### config.mk
export PLATFORM = ihp-sg13g2
export DESIGN_NAME = mux_4_to_1_arbiter
export DESIGN_NICKNAME = d
export VERILOG_FILES = /design/src/rtl/mux_4_to_1_arbiter.sv
export SDC_FILE = /design/constraint.sdc
export NUM_CORES = 1
export LEC_CHECK = 0
export ABC_AREA = 1
export BUFFER_PORTS_ARGS = -buffer_cell sg13g2_buf_1
export CAP_MARGIN = 20
export CORE_MARGIN = 20
export CORE_UTILIZATION = 46
export CTS_CLUSTER_DIAMETER = 40
export DETAILED_ROUTE_END_ITERATION = 16
export PLACE_DENSITY = 0.83
export SKIP_LAST_GASP = 1
export SLEW_MARGIN = 15
export SYNTH_ARGS = -nofsm -noshare
export SYNTH_HDL_FRONTEND = slang
export SYNTH_SLANG_ARGS = --single-unit
### constraint.sdc
create_clock -name clk -period 1.45 [get_ports clk]
set_input_delay 0.145 -clock clk [delete_from_list [all_inputs] [get_ports clk]]
set_output_delay 0.145 -clock clk [all_outputs]
set_load 0.005 [all_outputs]
### src/rtl/mux_4_to_1_arbiter.sv
// Registered 4-to-1 mux with round-robin arbitration and optional burst locking.
// Each output beat carries its source lane on out_sel for a downstream demux.
module mux_4_to_1_arbiter #(
  parameter int WIDTH = 8,
  parameter int BURST = 1
) (
  input  logic               clk,
  input  logic               rst,
  input  logic [4*WIDTH-1:0] in_data,
  input  logic [3:0]         in_valid,
  output logic [3:0]         in_ready,
  output logic [WIDTH-1:0]   out_data,
  output logic [1:0]         out_sel,
  output logic               out_valid,
  input  logic               out_ready
);

  // Handshake: a beat moves on lane i when in_valid[i] & in_ready[i], and on
  // the output when out_valid & out_ready; in_ready never depends on itself.
  localparam logic [3:0] CNT_INIT = 4'(BURST - 1);

  logic [1:0] last;
  logic [3:0] cnt;
  logic       load;
  logic       locked;
  logic       any_valid;
  logic       found;
  logic [1:0] idx;
  logic [1:0] gidx;
  logic [3:0] grant;

  assign load      = !out_valid || out_ready;
  assign locked    = (cnt != 4'd0) && in_valid[last];
  assign any_valid = |in_valid;

  // Lock wins outright; otherwise search last+1 .. last+3, then last itself.
  always_comb begin
    grant = 4'b0000;
    gidx  = last;
    found = 1'b0;
    idx   = last;
    if (locked) begin
      grant[last] = 1'b1;
      gidx        = last;
    end else begin
      for (int k = 1; k <= 4; k++) begin
        idx = last + 2'(k);
        if (!found && in_valid[idx]) begin
          found      = 1'b1;
          gidx       = idx;
          grant[idx] = 1'b1;
        end
      end
    end
  end

  assign in_ready = (load && !rst) ? grant : 4'b0000;

  always_ff @(posedge clk) begin
    if (rst) begin
      out_valid <= 1'b0;
      out_data  <= '0;
      out_sel   <= 2'd0;
      last      <= 2'd3;
      cnt       <= 4'd0;
    end else if (load) begin
      if (any_valid) begin
        out_data  <= in_data[gidx*WIDTH +: WIDTH];
        out_sel   <= gidx;
        out_valid <= 1'b1;
        last      <= gidx;
        cnt       <= locked ? (cnt - 4'd1) : CNT_INIT;
      end else begin
        // Nothing to take: drain, keep the last beat's data/tag, drop any lock.
        out_valid <= 1'b0;
        cnt       <= 4'd0;
      end
    end
  end

endmodule

Word level (Yosys, flattened, before mapping). Cells that the tools add are included.

Multiplexer cells: 39. Bitwise logic cells: 3. $mul: 0. $add $sub $neg: 4. Reductions and logical operators: 18. Divide/modulo/power cells: 0. Equality and inequality tests: 0. Magnitude comparators: 8. Shift-type cells: 1.

Operator list (count): 4-bit 2-to-1 mux (11); 32-bit by 6-bit variable part select with 8-bit output (1); 1-bit 2-to-1 mux (15); 2-bit by 3-bit less-than comparator with 1-bit output (second input constant) (4); 4-bit OR (3); 2-bit 2-to-1 mux (5); 1-bit logical AND (9); 1-bit binary-select mux with 2-bit select (4); 1-bit demux with 2-bit select (4); 2-bit by 1-bit greater-or-equal comparator with 1-bit output (second input constant) (4); 1-bit zero test (5); 2-bit adder (second input constant) (2); 4-bit nonzero test (1); 4-bit OR reduction (1); 4-bit by 1-bit subtractor with 4-bit output (second input constant) (1); 2-bit by 1-bit adder with 2-bit output (second input constant) (1); 2-bit AND reduction (1); 1-bit logical OR (1).

Input port bits: 39. Output and inout bits: 15. Word-level logic and storage cells: 78. Memories kept: 0. Bits in read-only memories: 0. Bits in latches: 0. Memory bits (writable): 0. Bits in registers: 17.

Logic depth before layout (Yosys ltp). Gate-level depths: netlist of run 1.

Depth after elaboration: 18. Depth in mapped cells: 17.

Worst setup path before layout of run 1. OpenSTA, ideal clock, no wires.

Path kind: register -> register. Start: reg last[0]. End: reg out_data[6]. Arrival time: 1.349 ns. Path buffers: 2. Library setup time: 0.120 ns. Clock period less this slack: 1.469 ns. Setup slack: -0.019 ns. Stages on the path, launching flop included: 15. Cells stage by stage: dfrbpq_1 inv_4 nand2_1 nand2_2 nor2_1 a21oi_2 nand2b_1 buf_4 nand2_1 xnor2_1 buf_2 o21ai_1 a21oi_1 nor2_1 nor2_1.

Longest elaborated chain between the ends: 18. Elaborated cells on any way between the ends: 30. Those cells by class: add/sub (3); shift (1); mux (19); reduce/logical (7).

Ends and longest elaborated chain: from (decl) (RTL line 22) `logic [1:0] last;`; from (signal assigned) (RTL line 71) `last <= gidx;`; 2-bit by 1-bit adder with 2-bit output (RTL line 47) `idx = last + 2'(k);`; 1-bit binary-select mux with 2-bit select (RTL line 48) `if (!found && in_valid[idx]) begin`; 1-bit 2-to-1 mux (not written as such) (RTL line 48); 1-bit 2-to-1 mux (RTL line 48); 1-bit 2-to-1 mux (RTL line 42) `if (locked) begin`; 1-bit zero test (RTL line 48); 1-bit logical AND (RTL line 48); 1-bit 2-to-1 mux (RTL line 48); [... 2 more ...]; 1-bit logical AND (RTL line 48); 1-bit 2-to-1 mux (RTL line 48); 1-bit 2-to-1 mux (RTL line 42); 1-bit zero test (RTL line 48); 1-bit logical AND (RTL line 48); 2-bit 2-to-1 mux (RTL line 48); 2-bit 2-to-1 mux * (RTL line 42); 32-bit by 6-bit variable part select with 8-bit output * (RTL line 68) `out_data <= in_data[gidx*WIDTH +: WIDTH];`; to (signal assigned) (RTL line 68); to (decl) (RTL line 12) `output logic [WIDTH-1:0] out_data,`.

Every way passes the cells marked *; elsewhere a longest branch is shown, timed or not. The select of a mux whose other input is x is not followed. A chain may end at the register's enable or synchronous reset.

Final worst setup path of run 1.
Start: reg last[0]. End: out in_ready[0].

Longest elaborated chain between the ends: 18. Elaborated cells on any way between the ends: 56. Those cells by class: add/sub (3); order compare (8); mux (31); bitwise (3); reduce/logical (11).

Ends and longest elaborated chain: branches (longest 16 deep; another with 2-bit by 3-bit less-than comparator with 1-bit output); 4-bit 2-to-1 mux * (RTL line 42); 4-bit 2-to-1 mux * (RTL line 57) `assign in_ready = (load && !rst) ? grant : 4'b0000;`; to (decl) (RTL line 11) `output logic [3:0] in_ready,`.

Every way passes the cells marked *. The select of a mux whose other input is x is not followed.

==> results of run 1 <==
-- synth_stat cells --
| cell | instances |
|---|---|
| buf_8 | 2 |
| buf_4 | 1 |
| buf_1 | 2 |
| tiehi | 1 |
| xnor2_1 | 1 |
| nor3_1 | 3 |
| nand2_2 | 8 |
| nor2b_1 | 11 |
| nand3_1 | 17 |
| nor4_1 | 1 |
| buf_2 | 2 |
| a22oi_1 | 1 |
| a21oi_2 | 1 |
| o21ai_1 | 17 |
| or4_1 | 1 |
| nor2_1 | 24 |
| inv_1 | 32 |
| dfrbpq_1 | 17 |
| inv_2 | 3 |
| inv_4 | 1 |
| nand2_1 | 54 |
| nand3b_1 | 4 |
| nor2_2 | 2 |
| nand4_1 | 3 |
| nand2b_1 | 10 |
| a21oi_1 | 27 |
-- flip-flops by register name, summed over array words and instances (netlist names) --
name,count
cnt,4
last,2
out_data,8
out_sel,2
out_valid,1
-- report_power, final --
part	internal (W)	switching, W
Combinational	0.00116	0.00134
Clock	0.000133	0.000112
Sequential	0.000833	0.0000601
-- metrics by stage --
| stage | instance area [um2] | util | hold slack (ns) |
|---|---|---|---|
| global route | 3790 | 0.687 | 0.213 |
| global placement | 3410 | 0.619 | 0.263 |
| floorplan | 2850 | - | 0.254 |
| finish | 3790 | 0.687 | 0.194 |
| CTS | 3700 | 0.670 | 0.188 |
| detailed placement | 3410 | 0.619 | 0.267 |
-- kinds of logic (layout without fill, tap and decap cells) --
logic type / count (synthesis) / count (layout)
simple gates: 138 / 138
buf+inv: 43 / 145
xor+xnor: 1 / 1
flops: 17 / 17
compound gates: 46 / 46
other cells: 1 / 17
-- tightest hold or removal path: cells and delay by family --
kind | cells | cell delay, ns
buffers and inverters | 1 | 0.05
AO/OA/AOI/OAI | 1 | 0.06
AND/OR/NAND/NOR | 2 | 0.10
-- final cells by class --
cell class	instances	area [um2]
sequential	17	836
multi-input combinational	185	1660
tie	17	123
clock inverter	3	16.3
fill	296	1730
clock buffer	5	72.6
inverter	36	209
timing repair buffer	101	871
-- repair_timing --
| action | 4_1_cts | 5_1_grt |
|---|---|---|
| endpoints found under the hold margin | 0 | 0 |
| resized for setup | 21 | 16 |
| setup buffers | 15 | 4 |
| pin swaps | 11 | 12 |
| endpoints found under the setup margin | 12 | 14 |
-- per-layer routing --
| layer | vias up | global-route usage | wire (um) |
|---|---|---|---|
| Metal5 | - | 0 | 0 |
| Metal4 | 0 | 0.00379 | 279 |
| Metal3 | 59 | 0.101 | 3020 |
| Metal1 | 1015 | - | - |
| Metal2 | 795 | 0.178 | 3500 |
-- path summary, 6_finish.rpt --
path	cells past startpoint	startpoint	endpoint
max reg2reg	17	last[0]$_SDFFE_PP1P_	out_data[5]$_SDFFE_PP0P_
min reg2reg	2	cnt[3]$_SDFFE_PP0P_	cnt[3]$_SDFFE_PP0P_
min	4	out_ready	cnt[3]$_SDFFE_PP0P_
max	14	last[0]$_SDFFE_PP1P_	in_ready[0]
==> impl_metrics.yaml, run 1 <==
global_routing:
  grt-ovfl-total: 0
  grt_max_degree: 9
  grt_pass1_vias: 1803
  antenna_found_initial: 0
  grt_pass1_wl_mm: 10.7
  grt_usage: 0.0683
critical_path:
  crit_path_end_kind: "primary output"
  cp_slowest_cell: "dfrbpq_2"
  cp.required_ns: 1.31
  reg2reg_slack_ns: -0.06
  critPathMaxFanout: 5
  critPathTopFamily: "simple AND/OR/NAND/NOR gates"
  crit_chain: "buf_8 > nand2_2 > inv_2 > nor2_2 > nor2_2 > nor2_2 > nand2_1 > buf_2 > inv_1 > a22oi_1 > o21ai_1 > nand2_1 > a21oi_2 > buf_2"
  cp.arrival_ns: 1.38
  cpMostUsedCell: "nor2_2"
  max_stage_delay_ns: 0.23
  crit_type: "reg -> out"
  path_buf_inv: 5
  crit_path_start_kind: "flop"
run_status:
  outcome: "complete, but fails checks"
  violations: "setup timing"
die:
  dieArea_um2: 13700
  die_w_um: 117
  core_um2: 5520
  io_pins: 54
  die_h_um: 117
  initial_utilization: 0.496
  num_tap_cells: 0
  rows: 19
yosys:
  avgSynthCellArea_um2: 11.1
  yosysTopAreaCellShare: 0.304
  seq_area_frac_synth: 0.304
  synth_top_cell_by_area: "dfrbpq_1"
  syn_area_um2: 2740
  synthMuxAreaShare: 0
  synth-simple-area-share: 0.422
  synth_comb_area_leader: "simple AND/OR/NAND/NOR gates"
  yosys_warnings: 1
  ys_types: 26
  ys_seq_elements: 17
  synth_compound_area_frac: 0.155
  syn_inst: 246
  synthTopCellsByArea: "dfrbpq_1, nand2_1, a21oi_1, inv_1, nor2_1"
  synthXorXnorAreaFrac: 0.00531
finish:
  diodes: 0
  layout_common_cells: "buf_1, nand2_1, inv_1"
  final_cells: 364
  drive_above_1_share: 0.162
  final_common_cell: "buf_1"
  nets: 402
  area_delta_synth_final_pct: 38.5
cts:
  cts.clk_slew.worst_paths_ns: 0.04
  root_buffer: "buf_4"
  ctsHoldBuffers: 0
  clock-sinks: 17
  clk_latency_ns: 0.19
  clockBufferDepth: 2
  cts.htree.levels: 2
  cts_buffers: 5
  cts_tree: "built"
power:
  p_leak_nw: 129
  p_per_area_nw_per_um2: 960
  totalPowerFinal_w: 0.00364
  ir_worst_vdd_mv: 12.4
timing:
  tns_ns: -0.490
  timing.fmax_mhz: 655
  fin_crit_sh: 1.05
  fin_ws_ns: -0.0776
  finalHoldViolations: 0
  drv_fanout: 0
  min_period_ns: 1.53
  rsz0062_at_grt: "true"
  setup_viol: 12
  relSlewSlack: 0.934
  fin_skew_ns: 0.00739
  worst_slew_pin_slew_ns: 0.167
  slew_viol_final: 0
drt:
  via_count: 1869
  vias_per_cell: 5.13
  wl_per_cell_um: 18.7
  drt_iter0_markers: 141
  wl_mm: 6.80
  drcViolationCount: 0
  firstDrtPassIters: 4
  postRouteAntennaNets: 0
min_path:
  hold_path.class: "in -> reg"
place:
  port_buffers: 53
  place.gp.congestion: 0.590
  dp.cells: 337
  dp_slack_ns: -0.0211
  dpl.hpwl_mm: 5.33
job:
  drv_cap: 0
(Power assumes the default switching activity.)
==> run 2: changes to the inputs <==
==> constraint.sdc (replaced) <==
create_clock -name clk -period 1.3 [get_ports clk]
set_input_delay 0.13 -clock clk [delete_from_list [all_inputs] [get_ports clk]]
set_output_delay 0.13 -clock clk [all_outputs]
set_load 0.005 [all_outputs]
==> impl_metrics.yaml, run 2 (synthesis results as in run 1) <==
critical_path:
  cp_slowest_cell: "dfrbpq_2"
  cp.required_ns: 1.17
  crit_type: "reg -> out"
  crit_chain: "buf_8 > nand2_2 > inv_2 > nor2_2 > nor2_2 > nor2_2 > nand3_1 > buf_2 > o21ai_1 > nand2_1 > a21oi_2 > buf_2"
  critPathMaxFanout: 6
  crit_path_start_kind: "flop"
  max_stage_delay_ns: 0.23
  cpMostUsedCell: "nor2_2"
  cp.arrival_ns: 1.37
  crit_path_end_kind: "primary output"
timing:
  fin_crit_sh: 1.16
  drv_fanout: 0
  rsz0062_at_grt: "true"
  finalHoldViolations: 0
  setup_viol: 16
  fin_ws_ns: -0.202
  min_period_ns: 1.50
  timing.fmax_mhz: 666
  relSlewSlack: 0.928
  worst_slew_pin_slew_ns: 0.180
  fin_skew_ns: 0.0103
  slew_viol_final: 0
finish:
  regMostFlops: "out_data"
  nets: 425
  final_common_cell: "buf_1"
  layout_common_cells: "buf_1, nand2_1, inv_1"
  fillers: 307
  final_cells: 387
  top_regs: "out_data: 8 flops, cnt: 4 flops"
  drive_above_1_share: 0.176
  diodes: 0
  area_delta_synth_final_pct: 45.8
  largest_reg_flops: 8
  fin_util: 0.723
power:
  p_leak_nw: 115
  ir_worst_vdd_mv: 12.5
  p_per_area_nw_per_um2: 1100
place:
  dp.cells: 368
  dpl.hpwl_mm: 5.71
  place.gp.congestion: 0.569
  port_buffers: 53
die:
  initial_utilization: 0.496
  rows: 19
  num_tap_cells: 0
  io_pins: 54
  dieArea_um2: 13700
  die_h_um: 117
  core_um2: 5520
  die_w_um: 117
drt:
  vias_per_cell: 5.07
  wl_metal4_um: 335
  firstDrtPassIters: 4
  postRouteAntennaNets: 0
  via_count: 1962
  wl_per_cell_um: 18.2
  wl_mm: 7.03
  drt_iter0_markers: 105
  metal2_length_mm: 3.83
  wl_metal3_mm: 2.87
  drcViolationCount: 0
cts:
  cts.clk_slew.worst_paths_ns: 0.05
  cts_tree: "built"
  cts_buffers: 5
  root_buffer: "buf_4"
  clk_latency_ns: 0.19
  cts.htree.levels: 2
  clockBufferDepth: 2
  clock-sinks: 17
global_routing:
  grt_max_degree: 9
  grt_usage: 0.0711
  grt-ovfl-total: 0
  grt_pass1_wl_mm: 11.2
  antenna_found_initial: 0
  grt_pass1_vias: 1899
job:
  drv_cap: 0
min_path:
  hold_path.class: "in -> reg"
run_status:
  outcome: "complete, but fails checks"
  violations: "setup timing"
## run 2: per-layer routing
metal | part of all wire | track usage | vias to the layer above
Metal3 | 0.41 | 0.0975 | 61
Metal1 | - | - | 1059
Metal2 | 0.54 | 0.196 | 842
Metal4 | 0.048 | 0.00482 | 0
Metal5 | 0 | 0 | -
## run 2: power by group
part	switching [W]	total (W)	internal (W)
Sequential	0.0000775	0.00101	0.000929
Combinational	0.00161	0.00310	0.00148
Clock	0.000131	0.000279	0.000148
## run 2: critical path, delay by kind of cell, from the launching register on
family / cells / cell delay, ns
AO/OA/AOI/OAI: 2 / 0.16
buffers and inverters: 4 / 0.35
flip-flops: 1 / 0.23
AND/OR/NAND/NOR: 6 / 0.46
## run 2: worst paths after layout
| check | from | end | slack [ns] | cells after the start |
|---|---|---|---|---|
| worst max register to register | last[0]$_SDFFE_PP1P_ | out_data[7]$_SDFFE_PP0P_ | -0.20 | 17 |
| worst min-delay path | in_data[14] | out_data[6]$_SDFFE_PP0P_ | 0.19 | 5 |
| worst min register to register | cnt[3]$_SDFFE_PP0P_ | cnt[3]$_SDFFE_PP0P_ | 0.29 | 2 |
| worst max-delay path | last[0]$_SDFFE_PP1P_ | in_ready[1] | -0.20 | 12 |
## run 2: per-stage QoR
stage / worst slack, ns / hold WS, ns / TNS (ns) / power (W) / area [um2]
5_1_grt: -0.314 / 0.195 / -4.16 / 0.00476 / 3990
4_1_cts: -0.198 / 0.180 / -2.20 / 0.00407 / 3860
3_5_place_dp: -0.178 / 0.277 / -1.37 / 0.00365 / 3690
2_1_floorplan: -0.111 / 0.244 / -0.830 / 0.00265 / 2900
6_report: -0.202 / 0.194 / -2.33 / 0.00438 / 3990
3_3_place_gp: -0.138 / 0.265 / -1.00 / 0.00359 / 3690
## run 2: timing repair
action                     4_1_cts  5_1_grt
gates resized for setup         13       20
hold buffers                     0        0
pin swaps                        6       12
setup endpoints to repair       14       17
setup buffers                    5        7
## run 2: area by class of cell
type                    count  area (um2)  area share
tie cells                  17         123      0.0309
multi-input cells         185        1710       0.427
clock inverters             3        16.3     0.00409
flip-flops and latches     17         836       0.210
repair buffers            124        1020       0.256
clock buffers               5        72.6      0.0182
inverters                  36         214      0.0537
==> run 3: changes to the inputs <==
--- a/config.mk
+++ b/config.mk
@@ -5,14 +5,13 @@
 export SDC_FILE = /design/constraint.sdc
 export NUM_CORES = 1
 export LEC_CHECK = 0
-export ABC_AREA = 1
 export BUFFER_PORTS_ARGS = -buffer_cell sg13g2_buf_1
 export CAP_MARGIN = 20
 export CORE_MARGIN = 20
 export CORE_UTILIZATION = 46
 export CTS_CLUSTER_DIAMETER = 40
 export DETAILED_ROUTE_END_ITERATION = 16
-export PLACE_DENSITY = 0.83
+export PLACE_DENSITY = 0.84
 export SKIP_LAST_GASP = 1
 export SLEW_MARGIN = 15
 export SYNTH_ARGS = -nofsm -noshare
==> impl_metrics.yaml, run 3 <==
yosys:
  syn_inst: 175
  synthTopCellsByCount: "o21ai_1, a22oi_1, dfrbpq_1, nor2_1, a21oi_1"
  yosys_warnings: 1
  yosysTopAreaCellShare: 0.323
  ys_seq_elements: 17
  synth.most_common_cell: "o21ai_1"
  ys.flop_type: "dfrbpq_1"
  synth_top_cell_by_area: "dfrbpq_1"
  syn_area_um2: 2580
  seq_area_frac_synth: 0.323
  synthTopCellsByArea: "dfrbpq_1, o21ai_1, a22oi_1, mux2_2, mux2_1"
  ys_types: 36
  avgSynthCellArea_um2: 14.7
finish:
  layout_common_cells: "buf_1, o21ai_1, a22oi_1, tiehi, dfrbpq_1"
  drive_above_1_share: 0.140
  top_regs: "out_data: 8 flops, cnt: 4 flops"
  regMostFlops: "out_data"
  largest_reg_flops: 8
  fillers: 277
  final_common_cell: "buf_1"
  area_delta_synth_final_pct: 39.3
  nets: 339
  diodes: 0
power:
  p_sw_w: 0.000423
  p_leak_nw: 132
  ir_worst_vdd_mv: 3.44
  p_per_area_nw_per_um2: 470
  sequentialPowerShare: 0.488
  switching_share: 0.250
  combPwrFrac: 0.347
  clockPowerShare: 0.165
  p_int_w: 0.00127
die:
  io_pins: 54
  dieArea_um2: 13200
  initial_utilization: 0.483
  die_w_um: 115
  die_h_um: 115
  num_tap_cells: 0
  rows: 19
  core_um2: 5340
timing:
  rsz0062_at_grt: "true"
  tns_ns: -1.08
  slew_viol_final: 0
  worst_slew_pin_slew_ns: 0.205
  fin_crit_sh: 1.09
  fin_ws_ns: -0.117
  setup_viol: 13
  finalHoldViolations: 0
  min_period_ns: 1.42
  relSlewSlack: 0.918
  timing.fmax_mhz: 706
  drv_fanout: 0
  fin_skew_ns: 0.00342
min_path:
  hold_path.class: "in -> reg"
run_status:
  outcome: "complete, but fails checks"
  violations: "setup timing"
critical_path:
  crit_path_start_kind: "flop"
  crit_chain: "buf_8 > nand2_2 > o21ai_1 > a22oi_1 > o21ai_1 > a22oi_1 > nor3_1 > buf_1"
  cp.required_ns: 1.17
  cp.arrival_ns: 1.29
  max_stage_delay_ns: 0.26
  cp_slowest_cell: "dfrbpq_2"
  critPathMaxFanout: 7
  crit_type: "reg -> out"
  crit_path_end_kind: "primary output"
drt:
  drt_iter0_markers: 120
  via_count: 1653
  firstDrtPassIters: 4
  wl_mm: 6.52
  metal2_length_mm: 3.95
  drcViolationCount: 0
  wl_per_cell_um: 21.7
  vias_per_cell: 5.49
  wl_metal4_um: 229
  postRouteAntennaNets: 0
  wl_metal3_mm: 2.34
global_routing:
  antenna_found_initial: 0
  grt_max_degree: 9
  grt_usage: 0.0692
  grt_pass1_wl_mm: 10.0
  grt-ovfl-total: 0
  grt_pass1_vias: 1631
cts:
  clockBufferDepth: 2
  cts.clk_slew.worst_paths_ns: 0.04
  ctsHoldBuffers: 0
  cts.htree.levels: 2
  cts_tree: "built"
  cts_buffers: 5
  clock-sinks: 17
  clk_latency_ns: 0.19
  root_buffer: "buf_4"
place:
  place.gp.congestion: 0.495
  dp_slack_ns: -0.0440
  dpl.hpwl_mm: 5.12
  port_buffers: 53
job:
  drv_cap: 0
## run 3: changes by cell type after synthesis, moves of 8 or more
cell     change
a21oi_1     -15
a22oi_1     +16
inv_1       -25
mux2_1       +8
mux2_2       +8
nand2_1     -44
nand3_1     -14
nor2_1       -9
nor2b_1      -8
## run 3: final timing paths
path	startpoint	end	slack, ns	cells past startpoint
hold / removal	rst	cnt[2]$_SDFFE_PP0P_	0.18	2
hold reg to reg	out_data[7]$_SDFFE_PP0P_	out_data[7]$_SDFFE_PP0P_	0.29	2
setup reg to reg	last[1]$_SDFFE_PP1P_	out_data[4]$_SDFFE_PP0P_	-0.10	11
setup / recovery	last[1]$_SDFFE_PP1P_	in_ready[2]	-0.12	8
## run 3: repair_timing
item / CTS / global route
endpoints found under the setup margin: 10 / 14
pin swaps: 15 / 10
gates resized for setup: 14 / 4
setup buffers: 8 / 2
## run 3: kinds of logic after synthesis
family	count (synthesis)	share of synthesized area
AO/OA/AOI/OAI	58	0.225
buffers and inverters	21	0.107
flip-flops	17	0.323
multiplexers	17	0.133
other	1	0.00282
AND/OR/NAND/NOR	61	0.209
## run 3: cell type report
class / instances / area [um2] / area share
clock inverter: 3 / 16.3 / 0.00455
timing repair buffer: 115 / 1010 / 0.281
clock buffer: 5 / 72.6 / 0.0202
tie: 17 / 123 / 0.0343
multi-input combinational: 136 / 1480 / 0.412
sequential: 17 / 836 / 0.233
inverter: 8 / 54.4 / 0.0152
## run 3: power groups by stage
stage	Combinational (W)	Clock, W	Sequential [W]
after detailed placement	0.000524	0	0.000829
after global routing	0.000639	0.000312	0.000829
final	0.000586	0.000279	0.000825
after global placement	0.000512	0	0.000826
after CTS	0.000564	0.000286	0.000823
after floorplan	0.000360	0	0.000824
## run 3: worst max-delay path: cells and delay by family, from the launching register on
| kind | cells | cell delay [ns] |
|---|---|---|
| compound gates | 4 | 0.50 |
| flops | 1 | 0.26 |
| simple gates | 2 | 0.14 |
| buf+inv | 2 | 0.20 |
## run 3: stage by stage
step	total power (W)	std cells	cell area, um2	hold WS (ns)	utilization
floorplan	0.00118	191	2700	0.238	-
global placement	0.00134	285	3340	0.280	0.625
detailed placement	0.00135	285	3340	0.285	0.625
CTS	0.00167	299	3550	0.167	0.665
global route	0.00178	301	3590	0.166	0.672
finish	0.00169	301	3590	0.175	0.672
## run 3: metal layers
metal   up-vias  track usage  part of all wire
Metal1      877            -                 -
Metal2      725        0.201              0.61
Metal3       51       0.0899              0.36
Metal4        0            0             0.035
Metal5        -            0                 0
